## src/rtl/urv_pipe_ctrl_pkg.sv

```systemverilog
// Shared types and helpers for the uRV pipeline control unit.
package urv_pipe_ctrl_pkg;

   localparam int unsigned URV_MAX_STAGES = 8;

   typedef enum logic [1:0] {
      URV_PCTL_RUN      = 2'd0,
      URV_PCTL_HALT_REQ = 2'd1,
      URV_PCTL_HALTED   = 2'd2,
      URV_PCTL_STEP     = 2'd3
   } pctl_state_e;

   // True when any request bit strictly above idx is set.
   function automatic logic any_above(input logic [URV_MAX_STAGES-1:0] vec,
                                      input int unsigned idx);
      logic [URV_MAX_STAGES-1:0] shifted_s;
      shifted_s = vec >> (idx + 32'd1);
      return |shifted_s;
   endfunction

endpackage

```

## src/rtl/urv_pipe_ctrl_if.sv

```systemverilog
// Stage-side bundle: stall requests, valids and flush sources in, stall/kill out.
interface urv_pipe_ctrl_if #(
   parameter int unsigned g_num_stages = 4
);
   logic [g_num_stages-1:0] stall_req;
   logic [g_num_stages-1:0] valid;
   logic                    branch_take;
   logic                    exc;
   logic [g_num_stages-1:0] stall;
   logic [g_num_stages-1:0] kill;

   modport master (output stall_req, valid, branch_take, exc, input stall, kill);
   modport slave  (input stall_req, valid, branch_take, exc, output stall, kill);
endinterface

```

## src/rtl/urv_sat_counter.sv

```systemverilog
// Saturating up-counter with synchronous clear taking priority over increment.
module urv_sat_counter #(
   parameter int unsigned g_width = 32
)(
   input  logic               clk_i,
   input  logic               rst_n_i,
   input  logic               clr_i,
   input  logic               inc_i,
   output logic [g_width-1:0] cnt_o
);

   // Count register: clear wins, then saturating increment.
   always_ff @(posedge clk_i or negedge rst_n_i) begin
      if (!rst_n_i) begin
         cnt_o <= '0;
      end else if (clr_i) begin
         cnt_o <= '0;
      end else if (inc_i && (cnt_o != '1)) begin
         cnt_o <= cnt_o + g_width'(1);
      end else begin
         cnt_o <= cnt_o;
      end
   end

endmodule

```

## src/rtl/urv_pipe_ctrl.sv

```systemverilog
// uRV pipeline control: per-stage stall/kill, branch flush shadow,
// debug halt/resume/step FSM and stall-cycle counter.
module urv_pipe_ctrl
   import urv_pipe_ctrl_pkg::*;
#(
   parameter int unsigned             g_num_stages      = 4,
   parameter int unsigned             g_branch_stage    = 2,
   parameter logic [g_num_stages-1:0] g_self_stall_mask = g_num_stages'(1'b1) << g_branch_stage,
   parameter bit                      g_with_hw_debug   = 1'b0
)(
   input  logic                  clk_i,
   input  logic                  rst_n_i,
   urv_pipe_ctrl_if.slave        pipe,
   input  logic                  dbg_halt_req_i,
   input  logic                  dbg_resume_i,
   input  logic                  dbg_step_i,
   input  logic                  cnt_clr_i,
   output logic                  dbg_halted_o,
   output logic [31:0]           stall_cycles_o
);

   localparam int unsigned NS = g_num_stages;
   localparam int unsigned BS = g_branch_stage;

   logic                      flush_s;
   logic                      halt_force_s;
   logic                      drained_s;
   logic                      step_taken_s;
   logic                      cnt_inc_s;
   logic [URV_MAX_STAGES-1:0] req_ext_s;
   logic [NS-1:0]             stall_s;
   logic [NS-1:0]             kill_s;
   logic [BS-1:0]             sh_r;
   pctl_state_e               state_r;
   logic                      dbg_halted_r;

   // Stall and kill vectors from requests, flush shadow and debug state.
   always_comb begin
      flush_s      = pipe.branch_take | pipe.exc;
      halt_force_s = (state_r == URV_PCTL_HALT_REQ) || (state_r == URV_PCTL_HALTED);
      req_ext_s    = URV_MAX_STAGES'(pipe.stall_req);
      stall_s      = '0;
      kill_s       = '0;
      for (int unsigned s = 0; s < NS; s++) begin
         stall_s[s] = any_above(req_ext_s, s) | (pipe.stall_req[s] & g_self_stall_mask[s]);
      end
      stall_s[0] = stall_s[0] | halt_force_s;
      // Stages up to the branch stage are killed by a live flush or any older shadow bit.
      for (int unsigned s = 0; s <= BS; s++) begin
         kill_s[s] = flush_s;
         for (int unsigned i = 0; i < s; i++) begin
            kill_s[s] = kill_s[s] | sh_r[i];
         end
      end
      kill_s[1]    = kill_s[1] | halt_force_s;
      drained_s    = (pipe.valid[NS-1:1] == '0) && !flush_s;
      step_taken_s = !stall_s[0] && pipe.valid[0];
      cnt_inc_s    = (state_r == URV_PCTL_RUN) && stall_s[0];
   end

   // While in reset every stage is held as a bubble and nothing stalls.
   always_comb begin
      if (rst_n_i) begin
         pipe.stall = stall_s;
         pipe.kill  = kill_s;
      end else begin
         pipe.stall = '0;
         pipe.kill  = '1;
      end
   end

   // Flush shadow: advances only when the branch stage moves.
   always_ff @(posedge clk_i or negedge rst_n_i) begin
      if (!rst_n_i) begin
         sh_r <= '0;
      end else if (!stall_s[BS]) begin
         sh_r <= BS'({sh_r, flush_s});
      end else begin
         sh_r <= sh_r;
      end
   end

   // Debug state machine with registered halted flag.
   always_ff @(posedge clk_i or negedge rst_n_i) begin
      if (!rst_n_i) begin
         state_r      <= URV_PCTL_RUN;
         dbg_halted_r <= 1'b0;
      end else if (!g_with_hw_debug) begin
         state_r      <= URV_PCTL_RUN;
         dbg_halted_r <= 1'b0;
      end else begin
         case (state_r)
            URV_PCTL_RUN: begin
               if (dbg_halt_req_i) begin
                  state_r <= URV_PCTL_HALT_REQ;
               end else begin
                  state_r <= URV_PCTL_RUN;
               end
               dbg_halted_r <= 1'b0;
            end
            URV_PCTL_HALT_REQ: begin
               if (drained_s) begin
                  state_r      <= URV_PCTL_HALTED;
                  dbg_halted_r <= 1'b1;
               end else begin
                  state_r      <= URV_PCTL_HALT_REQ;
                  dbg_halted_r <= 1'b0;
               end
            end
            URV_PCTL_HALTED: begin
               if (dbg_resume_i) begin
                  state_r      <= URV_PCTL_RUN;
                  dbg_halted_r <= 1'b0;
               end else if (dbg_step_i) begin
                  state_r      <= URV_PCTL_STEP;
                  dbg_halted_r <= 1'b0;
               end else begin
                  state_r      <= URV_PCTL_HALTED;
                  dbg_halted_r <= 1'b1;
               end
            end
            URV_PCTL_STEP: begin
               if (step_taken_s) begin
                  state_r <= URV_PCTL_HALT_REQ;
               end else begin
                  state_r <= URV_PCTL_STEP;
               end
               dbg_halted_r <= 1'b0;
            end
            default: begin
               state_r      <= URV_PCTL_RUN;
               dbg_halted_r <= 1'b0;
            end
         endcase
      end
   end

   assign dbg_halted_o = dbg_halted_r;

   urv_sat_counter #(
      .g_width (32)
   ) u_stall_cnt (
      .clk_i   (clk_i),
      .rst_n_i (rst_n_i),
      .clr_i   (cnt_clr_i),
      .inc_i   (cnt_inc_s),
      .cnt_o   (stall_cycles_o)
   );

endmodule

```

## src/flat_wrapper.sv

```systemverilog
// flat-port wrapper written by rule: the top's interface ports become plain ports
module urv_pipe_ctrl_flat import urv_pipe_ctrl_pkg::*;
#(
   parameter int unsigned             g_num_stages      = 4,
   parameter int unsigned             g_branch_stage    = 2,
   parameter logic [g_num_stages-1:0] g_self_stall_mask = g_num_stages'(1'b1) << g_branch_stage,
   parameter bit                      g_with_hw_debug   = 1'b0
)
  (clk_i, rst_n_i, dbg_halt_req_i, dbg_resume_i, dbg_step_i, cnt_clr_i, dbg_halted_o, stall_cycles_o, pipe_stall_req, pipe_valid, pipe_branch_take, pipe_exc, pipe_stall, pipe_kill);
  urv_pipe_ctrl_if #(.g_num_stages(g_num_stages)) pipe_i ();
  input  logic clk_i;
  input  logic rst_n_i;
  input  logic dbg_halt_req_i;
  input  logic dbg_resume_i;
  input  logic dbg_step_i;
  input  logic cnt_clr_i;
  output logic dbg_halted_o;
  output logic [31:0] stall_cycles_o;
  input wire logic [$bits(pipe_i.stall_req)-1:0] pipe_stall_req;
  input wire logic [$bits(pipe_i.valid)-1:0] pipe_valid;
  input wire logic [$bits(pipe_i.branch_take)-1:0] pipe_branch_take;
  input wire logic [$bits(pipe_i.exc)-1:0] pipe_exc;
  output wire logic [$bits(pipe_i.stall)-1:0] pipe_stall;
  output wire logic [$bits(pipe_i.kill)-1:0] pipe_kill;
  assign pipe_i.stall_req = pipe_stall_req;
  assign pipe_i.valid = pipe_valid;
  assign pipe_i.branch_take = pipe_branch_take;
  assign pipe_i.exc = pipe_exc;
  assign pipe_stall = pipe_i.stall;
  assign pipe_kill = pipe_i.kill;
  urv_pipe_ctrl #(.g_num_stages(g_num_stages), .g_branch_stage(g_branch_stage), .g_self_stall_mask(g_self_stall_mask), .g_with_hw_debug(g_with_hw_debug)) u_core (.clk_i(clk_i), .rst_n_i(rst_n_i), .pipe(pipe_i), .dbg_halt_req_i(dbg_halt_req_i), .dbg_resume_i(dbg_resume_i), .dbg_step_i(dbg_step_i), .cnt_clr_i(cnt_clr_i), .dbg_halted_o(dbg_halted_o), .stall_cycles_o(stall_cycles_o));
endmodule
```

## config.mk

```make
export PLATFORM = ihp-sg13g2
export DESIGN_NAME = urv_pipe_ctrl_flat
export DESIGN_NICKNAME = d
export VERILOG_FILES = /design/src/rtl/urv_pipe_ctrl_pkg.sv /design/src/rtl/urv_pipe_ctrl_if.sv /design/src/rtl/urv_sat_counter.sv /design/src/rtl/urv_pipe_ctrl.sv /design/src/flat_wrapper.sv
export SDC_FILE = /design/constraint.sdc
export NUM_CORES = 1
export LEC_CHECK = 0
export BUFFER_PORTS_ARGS = -buffer_cell sg13g2_buf_1
export CORE_UTILIZATION = 55
export DETAILED_ROUTE_END_ITERATION = 8
export GPL_TIMING_DRIVEN = 0
export PLACE_DENSITY = 0.82
export SYNTH_ARGS = -nofsm -noshare
export SYNTH_HDL_FRONTEND = slang
export SYNTH_SLANG_ARGS = --single-unit
```

## constraint.sdc

```tcl
create_clock -name clk_i -period 1.4 [get_ports clk_i]
set_input_delay 0.07 -clock clk_i [delete_from_list [all_inputs] [get_ports clk_i]]
set_output_delay 0.07 -clock clk_i [all_outputs]
set_load 0.02 [all_outputs]
```

======== Word level (Yosys, flattened, before mapping) ========
Index checks and enable logic that the tools add are counted.
operators by class
  add/subtract/negate cells ............... 1
  equal/unequal tests ..................... 1
  mux-type cells .......................... 4
  bitwise gates (word level) .............. 4
  reduce and logical (&&, ||, !) cells .... 4
operators by type and width
  operator               count
  $mux 32                2
  $add 32x1->32 const B  1
  $ne 32x32->1 const B   1
  $mux 4                 1
  $or 1x1->1             4
  $mux 3                 1
  $reduce_or 3->1        1
  $reduce_bool 2->1      1
  $reduce_or 2->1        1
  $logic_and 1x1->1      1
storage, ports and cells
  register bits ........................... 34
  bits of input ports ..................... 16
  output and inout port bits .............. 41
  word-level logic and storage cells ...... 16

======== Longest topological paths before layout ========
Gate-level depths: netlist (run 1).
  word-level depth ........................ 4
  mapped depth ............................ 7
  gate-level depth less buffers ........... 5

======== Modules after synthesis ========
Synthesis (run 1) repeated with hierarchy kept, for this count alone.
second synthesis, totals
  cells, all modules ...................... 211
  area total of the unflattened synthesis .. 3412.9 um^2
by module, submodules not included
  module           times used  cells each  area each (um^2)  seq. area each (um^2)
  urv_sat_counter  1           190         3155.2            1567.6
  urv_pipe_ctrl    1           21          257.6             98.0

======== Least setup slack after synthesis (run 1) ========
OpenSTA, ideal clock, no wires.
  path type ............................... register to register
  start ................................... register u_core.u_stall_cnt.cnt_o[26]
  end ..................................... register u_core.u_stall_cnt.cnt_o[18]
  setup time .............................. 0.118 ns
  data arrival time ....................... 1.209 ns
  required time ........................... 1.282 ns
  path slack .............................. 0.073 ns
  stages on the path, launching flop included .. 8
  path buffers ............................ 2
  period minus slack after synthesis ...... 1.327 ns
  cells stage by stage .................... dfrbpq_1 nand4_1 nor3_2 and2_1 buf_8 buf_16 nor4_2 mux2_1
between the ends
  longest elaborated chain between the ends .. 3
ends and longest elaborated chain
  item                         RTL line               text
  from (decl)                  urv_sat_counter.sv:9   output logic [g_width-1:0] cnt_o
  from (signal assigned)       urv_sat_counter.sv:19  cnt_o <= cnt_o + g_width'(1);
  from (signal assigned)       urv_sat_counter.sv:21  cnt_o <= cnt_o;
  $ne 32x32->1                 urv_sat_counter.sv:18  end else if (inc_i && (cnt_o != '1)) begin
  $logic_and 1x1->1            urv_sat_counter.sv:18
  $reduce_bool 2->1 (no line)  n/a
No other way between the ends.
A chain may end at the register's enable or synchronous reset.

======== Final worst setup path (run 1) ========
  start ................................... register u_core.u_stall_cnt.cnt_o[1]
  end ..................................... register u_core.u_stall_cnt.cnt_o[23]
between the ends
  longest elaborated chain between the ends .. 3
  elaborated cells between the ends (all ways) .. 6
  those cells by class .................... add/sub: 1; eq/ne: 1; mux: 2; reduce/logical: 2
ends and longest elaborated chain
  item                                                  RTL line
  $add 32x1->32 / $ne 32x32->1 (equally long branches)  urv_sat_counter.sv:19, urv_sat_counter.sv:18
  $mux 32 / $logic_and 1x1->1 (equally long branches)   urv_sat_counter.sv:18
  $mux 32 / $reduce_bool 2->1 (equally long branches)   n/a
Parallel ways exist; a longest one is shown, timed or not. The select of a mux whose other input is x is not followed.

==> flow_summary.yaml, run 1 <==
run_status:
  outcome: "completed"
drt:
  routed.top_layer: "Metal5"
  avgRoutedWirePerCell_um: 25.50
  viasPerCell: 6.094
  wl_metal3_um: 3529
  dr_total_vias: 2066
  dr_wl_metal4_um: 396
  drt_pass1_iterations: 4
  drc_errors: 0
  wl_um: 8643
  drtIter0Drc: 152
  drtAntennaViolNets: 0
  wl_metal2_um: 4689
power_and_ir_drop:
  p_sw_frac: 0.1646
  total_power_mw: 1.929
  p_leak_nw: 138.1
  power.switching_mw: 0.3176
  powerDensity_mw_per_mm2: 400.7
  clkPwrFrac: 0.254
  sequentialPowerShare: 0.692
  power_frac_comb: 0.054
  peakVddDrop_uv: 9565
  intPower_mw: 1.611
synthesis:
  synth.area.top_cells: "dfrbpq_1, mux2_1, nor2_1"
  syn_avg_cell_area_um2: 16.33
  synth-seq-area-share: 0.4304
  synth_cell_type_count: 30
  synth_top_area_frac: 0.4304
  synth_area_mm2: 0.003870
  ys_ff_latch: 34
  yosysTopAreaCell: "dfrbpq_1"
  yosys_warnings: 1
  netlist_instances: 237
critical_path:
  r2r_slack_ns: 0.05
  slowest_stage: "dfrbpq_2"
  critPathTopFamily: "simple AND/OR/NAND/NOR gates"
  cp_cell_sequence: "nand4_1 > buf_4 > nor3_2 > buf_2 > nand3_1 > buf_4 > nor3_2 > mux2_1"
  cp_max_fo: 6
  slowest_delay_ns: 0.21
  cp.arrival_ns: 1.45
  r2r-start: "u_core.u_stall_cnt.cnt_o[1]"
  cp_data_required_time_ns: 1.50
  crit-reg2reg-capture: "u_core.u_stall_cnt.cnt_o[23]"
  cp-start-kind: "register"
  path_buf_inv: 3
  critPathKind: "register to register"
  worstSetupEndpointType: "register"
  worst-r2r-cell-count: 8
sta:
  setup-violations-final: 0
  hold_ws_ns: 0.07394
  setup_ws_ns: 0.04542
  slew_violations: 0
  fmax_ghz: 0.7382
  fanout_violations: 0
  skew_ns: 0.007867
  tns_ns: 0
  slew_headroom: 0.8655
  hold_viol_final: 0
  period_needed_ns: 1.355
  worstMarginPinSlew_ns: 0.3373
  final.period_utilization: 0.9676
clock_network:
  clock_sinks: 34
  clockBufferDepth: 2
  clkSlewWorstSetupHoldPaths_ns: 0.04
  cts.hold.buffers_added: 0
  htreeDepth: 3
  cts-root-buf: "buf_4"
  cts_tree: "built"
  clkLatencyLatePin_ns: 0.22
  numCtsBuffers: 9
finish:
  layout_common_cells: "buf_1, nor2_1, dfrbpq_1"
  fin_area_mm2: 0.004814
  drive_gt1_frac: 0.1740
  syn2layout_area_growth_pct: 24.38
  finalNetCount: 351
  final_util: 0.7261
  diodes: 0
  final_common_cell: "buf_1"
  fin_cells: 339
grt:
  grt.total_usage: 0.08342
  antenna_found_initial: 0
  overflow: 0
  grt_pass1_wl_um: 13100
  grt_start_max_net_pins: 9
  grt_pass1_vias: 1993
worst_hold_path:
  min_to: "u_core.sh_r[0]"
  hold_path_class: "input port to register"
  hold_start: "pipe_exc"
  min_path_cells: 3
placed_design:
  portBuffers: 45
  place.gp.congestion: 0.4712
  post-place-cells: 297
  dp_hpwl_um: 5925
  dpl_worst_slack_ns: -0.4052
  place_area_mm2: 0.004306
floorplan:
  core_mm2: 0.006630
  die_area_mm2: 0.01413
  n_tap_cell: 0
  rows: 21
  io_pins: 57
  dieHeight_um: 118.9
  die_w_um: 118.9
  initial_core_util: 0.5837
flow_run:
  cap_violations: 0
cells by family after synthesis:
kind of cell	share of synthesized area
AOI/OAI and AO/OA	0.03985
xor gates and xnor gates	0.01500
buffers and inverters	0.07923
DFF	0.4304
muxes	0.08439
other	0.001875
and+or+nand+nor	0.3493
final cells by class:
class | instances | area (um^2)
Buffer | 16 | 244.9
Fill cell | 313 | 1816
Tie cell | 2 | 14.52
Multi-Input combinational cell | 174 | 1967
Inverter | 11 | 59.88
Clock inverter | 6 | 32.66
Clock buffer | 9 | 130.6
Timing Repair Buffer | 87 | 685.8
Sequential cell | 34 | 1678
flip-flops by register name (all words and copies together) (netlist names):
name and cells:
u_core.u_stall_cnt.cnt_o 32, u_core.sh_r 2
worst register-to-register path: cells and delay by family, from the launching register on:
kind                   cells  stage delay (ns)
flip-flops                 1             0.21
multiplexers               1             0.18
buffers and inverters      3             0.36
AND/OR/NAND/NOR            4             0.48
per-layer routing:
| metal | track usage | up-vias |
|---|---|---|
| Metal4 | 0.002015 | 4 |
| Metal5 | 0 | - |
| Metal3 | 0.1219 | 81 |
| Metal2 | 0.2223 | 927 |
| Metal1 | - | 1054 |
power by group through the flow:
stage	sequential (mW)	combinational, mW	clock (mW)
2_1_floorplan	1.35	0.0497	0
3_3_place_gp	1.35	0.0863	0
3_5_place_dp	1.35	0.0993	0
4_1_cts	1.34	0.0997	0.499
5_1_grt	1.33	0.115	0.553
6_report	1.34	0.104	0.489
cell usage after synthesis:
cell and count:
buf_16 1, nand3_1 10, or3_1 3, buf_8 5, tielo 1, mux2_1 18
or2_1 2, nand2_2 1, and4_1 3, inv_1 11, nor2_1 40, dfrbpq_1 34
nand2_1 8, nand4_1 8, nor3_2 11, buf_2 2, and3_1 4, a21oi_1 9
nand2b_1 1, nor3_1 9, and2_1 5, nor4_2 3, or4_1 1, nor4_1 11
o21ai_1 8, xnor2_1 4, nor2b_1 12, buf_1 9, nand3b_1 2, or3_2 1
timing repair:
action	CTS	global route
cloned	0	0
gates resized for setup	9	19
setup buffers	11	17
pin swaps	7	13
setup endpoints to repair	27	24
worst max-delay path by stage:
stage | cells past startpoint | slack (ns) | start | endpoint
6_report | 8 | 0.05 | u_core.u_stall_cnt.cnt_o[1] | u_core.u_stall_cnt.cnt_o[23]
5_1_grt | 7 | -0.03 | u_core.u_stall_cnt.cnt_o[9] | u_core.u_stall_cnt.cnt_o[23]
4_1_cts | 8 | 0.003 | u_core.u_stall_cnt.cnt_o[2] | u_core.u_stall_cnt.cnt_o[16]
3_3_place_gp | 6 | -0.08 | u_core.u_stall_cnt.cnt_o[26] | u_core.u_stall_cnt.cnt_o[5]
2_1_floorplan | 7 | 0.07 | u_core.u_stall_cnt.cnt_o[26] | u_core.u_stall_cnt.cnt_o[18]
3_5_place_dp | 9 | -0.41 | u_core.u_stall_cnt.cnt_o[26] | u_core.u_stall_cnt.cnt_o[17]
Note: power is estimated with default switching activity, not from simulation.
==> inputs of run 2 (changes only) <==
Settings changed: BUFFER_PORTS_ARGS -buffer_cell sg13g2_buf_1 to -buffer_cell sg13g2_buf_2, PLACE_DENSITY 0.82 to 0.91, SETUP_SLACK_MARGIN set to 0.1.
==> flow_summary.yaml, run 2 (synthesis results as in run 1) <==
finish:
  reg_top3: "u_core.u_stall_cnt.cnt_o x32, u_core.sh_r x2"
  layout_common_cells: "buf_2, buf_1, nor2_1"
  finalNetCount: 371
  fin_cells: 359
  syn2layout_area_growth_pct: 33.43
  regMostFlops: "u_core.u_stall_cnt.cnt_o"
  diodes: 0
  final_util: 0.7789
  drive_gt1_frac: 0.3760
  largest_reg_flops: 32
clock_network:
  clockBufferDepth: 2
  htreeDepth: 3
  cts_tree: "built"
  clkSlewWorstSetupHoldPaths_ns: 0.04
  clock_sinks: 34
  cts-root-buf: "buf_4"
  clkLatencyLatePin_ns: 0.23
  numCtsBuffers: 9
floorplan:
  n_tap_cell: 0
  rows: 21
  initial_core_util: 0.5837
  die_area_mm2: 0.01413
  core_mm2: 0.006630
  dieHeight_um: 118.9
  die_w_um: 118.9
  io_pins: 57
drt:
  dr_wl_metal4_um: 1158
  wl_metal2_um: 5195
  drtAntennaViolNets: 0
  dr_total_vias: 2339
  drtIter0Drc: 292
  drc_errors: 0
  viasPerCell: 6.515
  avgRoutedWirePerCell_um: 28.75
  wl_um: 10320
  wl_metal3_um: 3865
  drt_pass1_iterations: 5
flow_run:
  cap_violations: 0
critical_path:
  cp_data_required_time_ns: 1.50
  slowest_stage: "or4_1"
  path_buf_inv: 2
  cp-start-kind: "register"
  worstSetupEndpointType: "register"
  critPathKind: "register to register"
  cp_cell_sequence: "nand3_1 > buf_1 > or4_1 > buf_8 > nor4_2 > xnor2_1 > nor2_1"
  critPathTopFamily: "simple AND/OR/NAND/NOR gates"
  cp.arrival_ns: 1.46
  slowest_delay_ns: 0.27
  cp_max_fo: 6
placed_design:
  place.gp.congestion: 0.4919
  post-place-cells: 297
  portBuffers: 45
  dpl_worst_slack_ns: -0.2634
  dp_hpwl_um: 6059
sta:
  slew_violations: 0
  hold_viol_final: 0
  tns_ns: 0
  setup_ws_ns: 0.03946
  slew_headroom: 0.8321
  worstMarginPinSlew_ns: 0.4210
  fmax_ghz: 0.7350
  skew_ns: 0.01185
  period_needed_ns: 1.361
  setup-violations-final: 0
  grt_setup_unrepaired: "yes"
  fanout_violations: 0
  final.period_utilization: 0.9718
run_status:
  outcome: "completed"
grt:
  overflow: 0
  antenna_found_initial: 0
  grt.total_usage: 0.08699
  grt_start_max_net_pins: 9
  grt_pass1_wl_um: 13680
  grt_pass1_vias: 2031
power_and_ir_drop:
  powerDensity_mw_per_mm2: 379.2
  p_leak_nw: 133.9
  peakVddDrop_uv: 4408
worst_hold_path:
  hold_path_class: "input port to async pin"
-- run 2: area by class of cell --
class	instances	area (um^2)
sequential	34	1715
tie	2	14.52
inverter	11	59.88
clock buffer	9	130.6
timing repair buffer	106	918.1
clock inverter	6	32.66
fill	245	1466
multi-input combinational	174	2025
buffer	17	268.5
-- run 2: per-layer routing --
metal   part of all wire  vias to the layer above  track usage
Metal2              0.50                     1053       0.2347
Metal3              0.37                      179       0.1265
Metal1                 -                     1089            -
Metal5            0.0098                        -            0
Metal4              0.11                       18            0
-- run 2: worst paths after layout --
kind                                                    from                            to  slack [ns]  cells past startpoint
worst max-delay path            u_core.u_stall_cnt.cnt_o[16]  u_core.u_stall_cnt.cnt_o[29]        0.04                      7
worst min-delay path                                 rst_n_i  u_core.u_stall_cnt.cnt_o[26]        0.04                      1
worst max register to register  u_core.u_stall_cnt.cnt_o[16]  u_core.u_stall_cnt.cnt_o[29]        0.04                      7
worst min register to register  u_core.u_stall_cnt.cnt_o[31]  u_core.u_stall_cnt.cnt_o[31]        0.32                      2
max in group asynchronous                            rst_n_i  u_core.u_stall_cnt.cnt_o[22]        0.75                      3
min in group clk_i                                  pipe_exc                u_core.sh_r[0]        0.07                      3
-- run 2: where the power goes --
group / internal (mW) / switching [mW]
Combinational: 0.0415 / 0.0749
Clock: 0.249 / 0.258
Sequential: 1.33 / 0.00645
Total: 1.62 / 0.339
-- run 2: metrics by stage --
step / power [mW] / instance area [um^2] / hold WS (ns)
after floorplan: 1.404 / 3894 / 0.1670
after global placement: 1.442 / 4302 / 0.2879
after detailed placement: 1.456 / 4404 / 0.2736
after CTS: 1.941 / 4797 / 0.04068
after global routing: 2.013 / 5164 / 0.02193
final: 1.958 / 5164 / 0.03887
-- run 2: timing repair --
action	CTS	global route
pin swaps	10	23
gates resized for setup	18	40
setup buffers	19	28
setup endpoints to repair	28	31
hold buffers	0	0
endpoints found under the hold margin	0	0
==> inputs of run 3 (changes only) <==
Settings changed: REMOVE_ABC_BUFFERS set to 1.
==> flow_summary.yaml, run 3 (synthesis results as in run 1) <==
run_status:
  outcome: "completed"
placed_design:
  place_area_mm2: 0.004200
  portBuffers: 46
  place.gp.congestion: 0.4833
  dp_hpwl_um: 5784
  post-place-cells: 288
grt:
  grt_use_metal2: 0.2196
  grt.total_usage: 0.08167
  metal3_usage: 0.1110
  busiest_layer: "Metal2"
  overflow: 0
  antenna_found_initial: 0
  grt_pass1_vias: 1951
  grt_start_max_net_pins: 9
  grt_util_metal4: 0.01108
  grt_pass1_wl_um: 12770
clock_network:
  htreeDepth: 3
  clock_sinks: 34
  cts-root-buf: "buf_4"
  cts_tree: "built"
  clockBufferDepth: 2
  clkLatencyLatePin_ns: 0.23
  clkSlewWorstSetupHoldPaths_ns: 0.04
  numCtsBuffers: 9
finish:
  syn2layout_area_growth_pct: 26.49
  layout_common_cells: "buf_2, buf_1, nor2_1"
  largest_reg_flops: 32
  reg_top3: "u_core.u_stall_cnt.cnt_o x32, u_core.sh_r x2"
  fin_area_mm2: 0.004895
  regMostFlops: "u_core.u_stall_cnt.cnt_o"
  finalNetCount: 360
  fin_cells: 348
  final_common_cell: "buf_2"
  drive_gt1_frac: 0.3333
  diodes: 0
critical_path:
  cp_max_fo: 6
  slowest_delay_ns: 0.22
  cp_cell_sequence: "nand4_1 > buf_1 > nor3_2 > nand2_2 > buf_8 > buf_1 > nor3_2 > mux2_1"
  cp.arrival_ns: 1.46
  cp_data_required_time_ns: 1.51
  worstSetupEndpointType: "register"
  critPathKind: "register to register"
  slowest_stage: "dfrbpq_2"
  cp-start-kind: "register"
sta:
  slew_violations: 0
  period_needed_ns: 1.344
  final.period_utilization: 0.9603
  hold_ws_ns: 0.09279
  worstMarginPinSlew_ns: 0.2471
  skew_ns: 0.008405
  tns_ns: 0
  hold_viol_final: 0
  setup-violations-final: 0
  slew_headroom: 0.9014
  fanout_violations: 0
  fmax_ghz: 0.7438
  grt_setup_unrepaired: "yes"
floorplan:
  core_mm2: 0.006630
  rows: 21
  initial_core_util: 0.5837
  n_tap_cell: 0
  die_area_mm2: 0.01413
  io_pins: 57
  die_w_um: 118.9
  dieHeight_um: 118.9
drt:
  avgRoutedWirePerCell_um: 27.20
  viasPerCell: 6.328
  drtAntennaViolNets: 0
  drc_errors: 0
  drt_pass1_iterations: 4
  drtIter0Drc: 166
  wl_um: 9467
  dr_wl_metal4_um: 1135
  wl_metal3_um: 3592
  dr_total_vias: 2202
  wl_metal2_um: 4737
power_and_ir_drop:
  peakVddDrop_uv: 3371
  total_power_mw: 1.943
  powerDensity_mw_per_mm2: 396.9
  p_leak_nw: 144.9
flow_run:
  cap_violations: 0
worst_hold_path:
  hold_path_class: "input port to register"
run 3: worst paths after layout:
path | depth (start not counted) | end | slack (ns) | from
worst min register to register | 1 | u_core.sh_r[1] | 0.32 | u_core.sh_r[1]
worst max-delay path | 8 | u_core.u_stall_cnt.cnt_o[26] | 0.06 | u_core.u_stall_cnt.cnt_o[0]
max in group asynchronous | 4 | u_core.u_stall_cnt.cnt_o[28] | 0.76 | rst_n_i
min in group asynchronous | 2 | u_core.u_stall_cnt.cnt_o[2] | 0.14 | rst_n_i
worst max register to register | 8 | u_core.u_stall_cnt.cnt_o[26] | 0.06 | u_core.u_stall_cnt.cnt_o[0]
worst min-delay path | 3 | u_core.sh_r[0] | 0.09 | pipe_exc
run 3: timing repair:
item,in CTS,in global routing
cloned,0,0
hold buffers,0,0
endpoints found under the hold margin,0,0
setup endpoints to repair,32,32
setup buffers,16,29
pin swaps,10,20
resized for setup,11,32
run 3: where the power goes:
| part | switching, mW | total, mW | internal [mW] |
|---|---|---|---|
| clock | 0.256 | 0.504 | 0.248 |
| sequential | 0.00915 | 1.34 | 1.33 |
| combinational | 0.0645 | 0.101 | 0.0361 |
run 3: area by class of cell:
| cell class | count | area [um^2] |
|---|---|---|
| Sequential cell | 34 | 1702 |
| Fill cell | 263 | 1735 |
| Inverter | 11 | 59.88 |
| Multi-Input combinational cell | 174 | 1970 |
| Tie cell | 2 | 14.52 |
| Clock inverter | 6 | 32.66 |
| Clock buffer | 9 | 130.6 |
| Timing Repair Buffer | 112 | 985.2 |
run 3: per-layer routing:
metal   part of all wire  up-vias
Metal4              0.12        2
Metal5           0.00011        -
Metal2              0.50      969
Metal3              0.38      167
Metal1                 -     1064
run 3: through the flow:
stage	setup WS, ns	util
after CTS	0.08703	0.6872
after global routing	-0.02193	0.7384
after detailed placement	-0.3622	0.6336
final	0.05554	0.7384
after global placement	-0.3729	0.6106
after floorplan	-0.1923	-
run 3: worst max-delay path: cells and delay by family, from the launching register on:
kind | cells | cell delay (ns)
flops | 1 | 0.22
simple gates | 4 | 0.53
mux | 1 | 0.19
buf+inv | 3 | 0.29
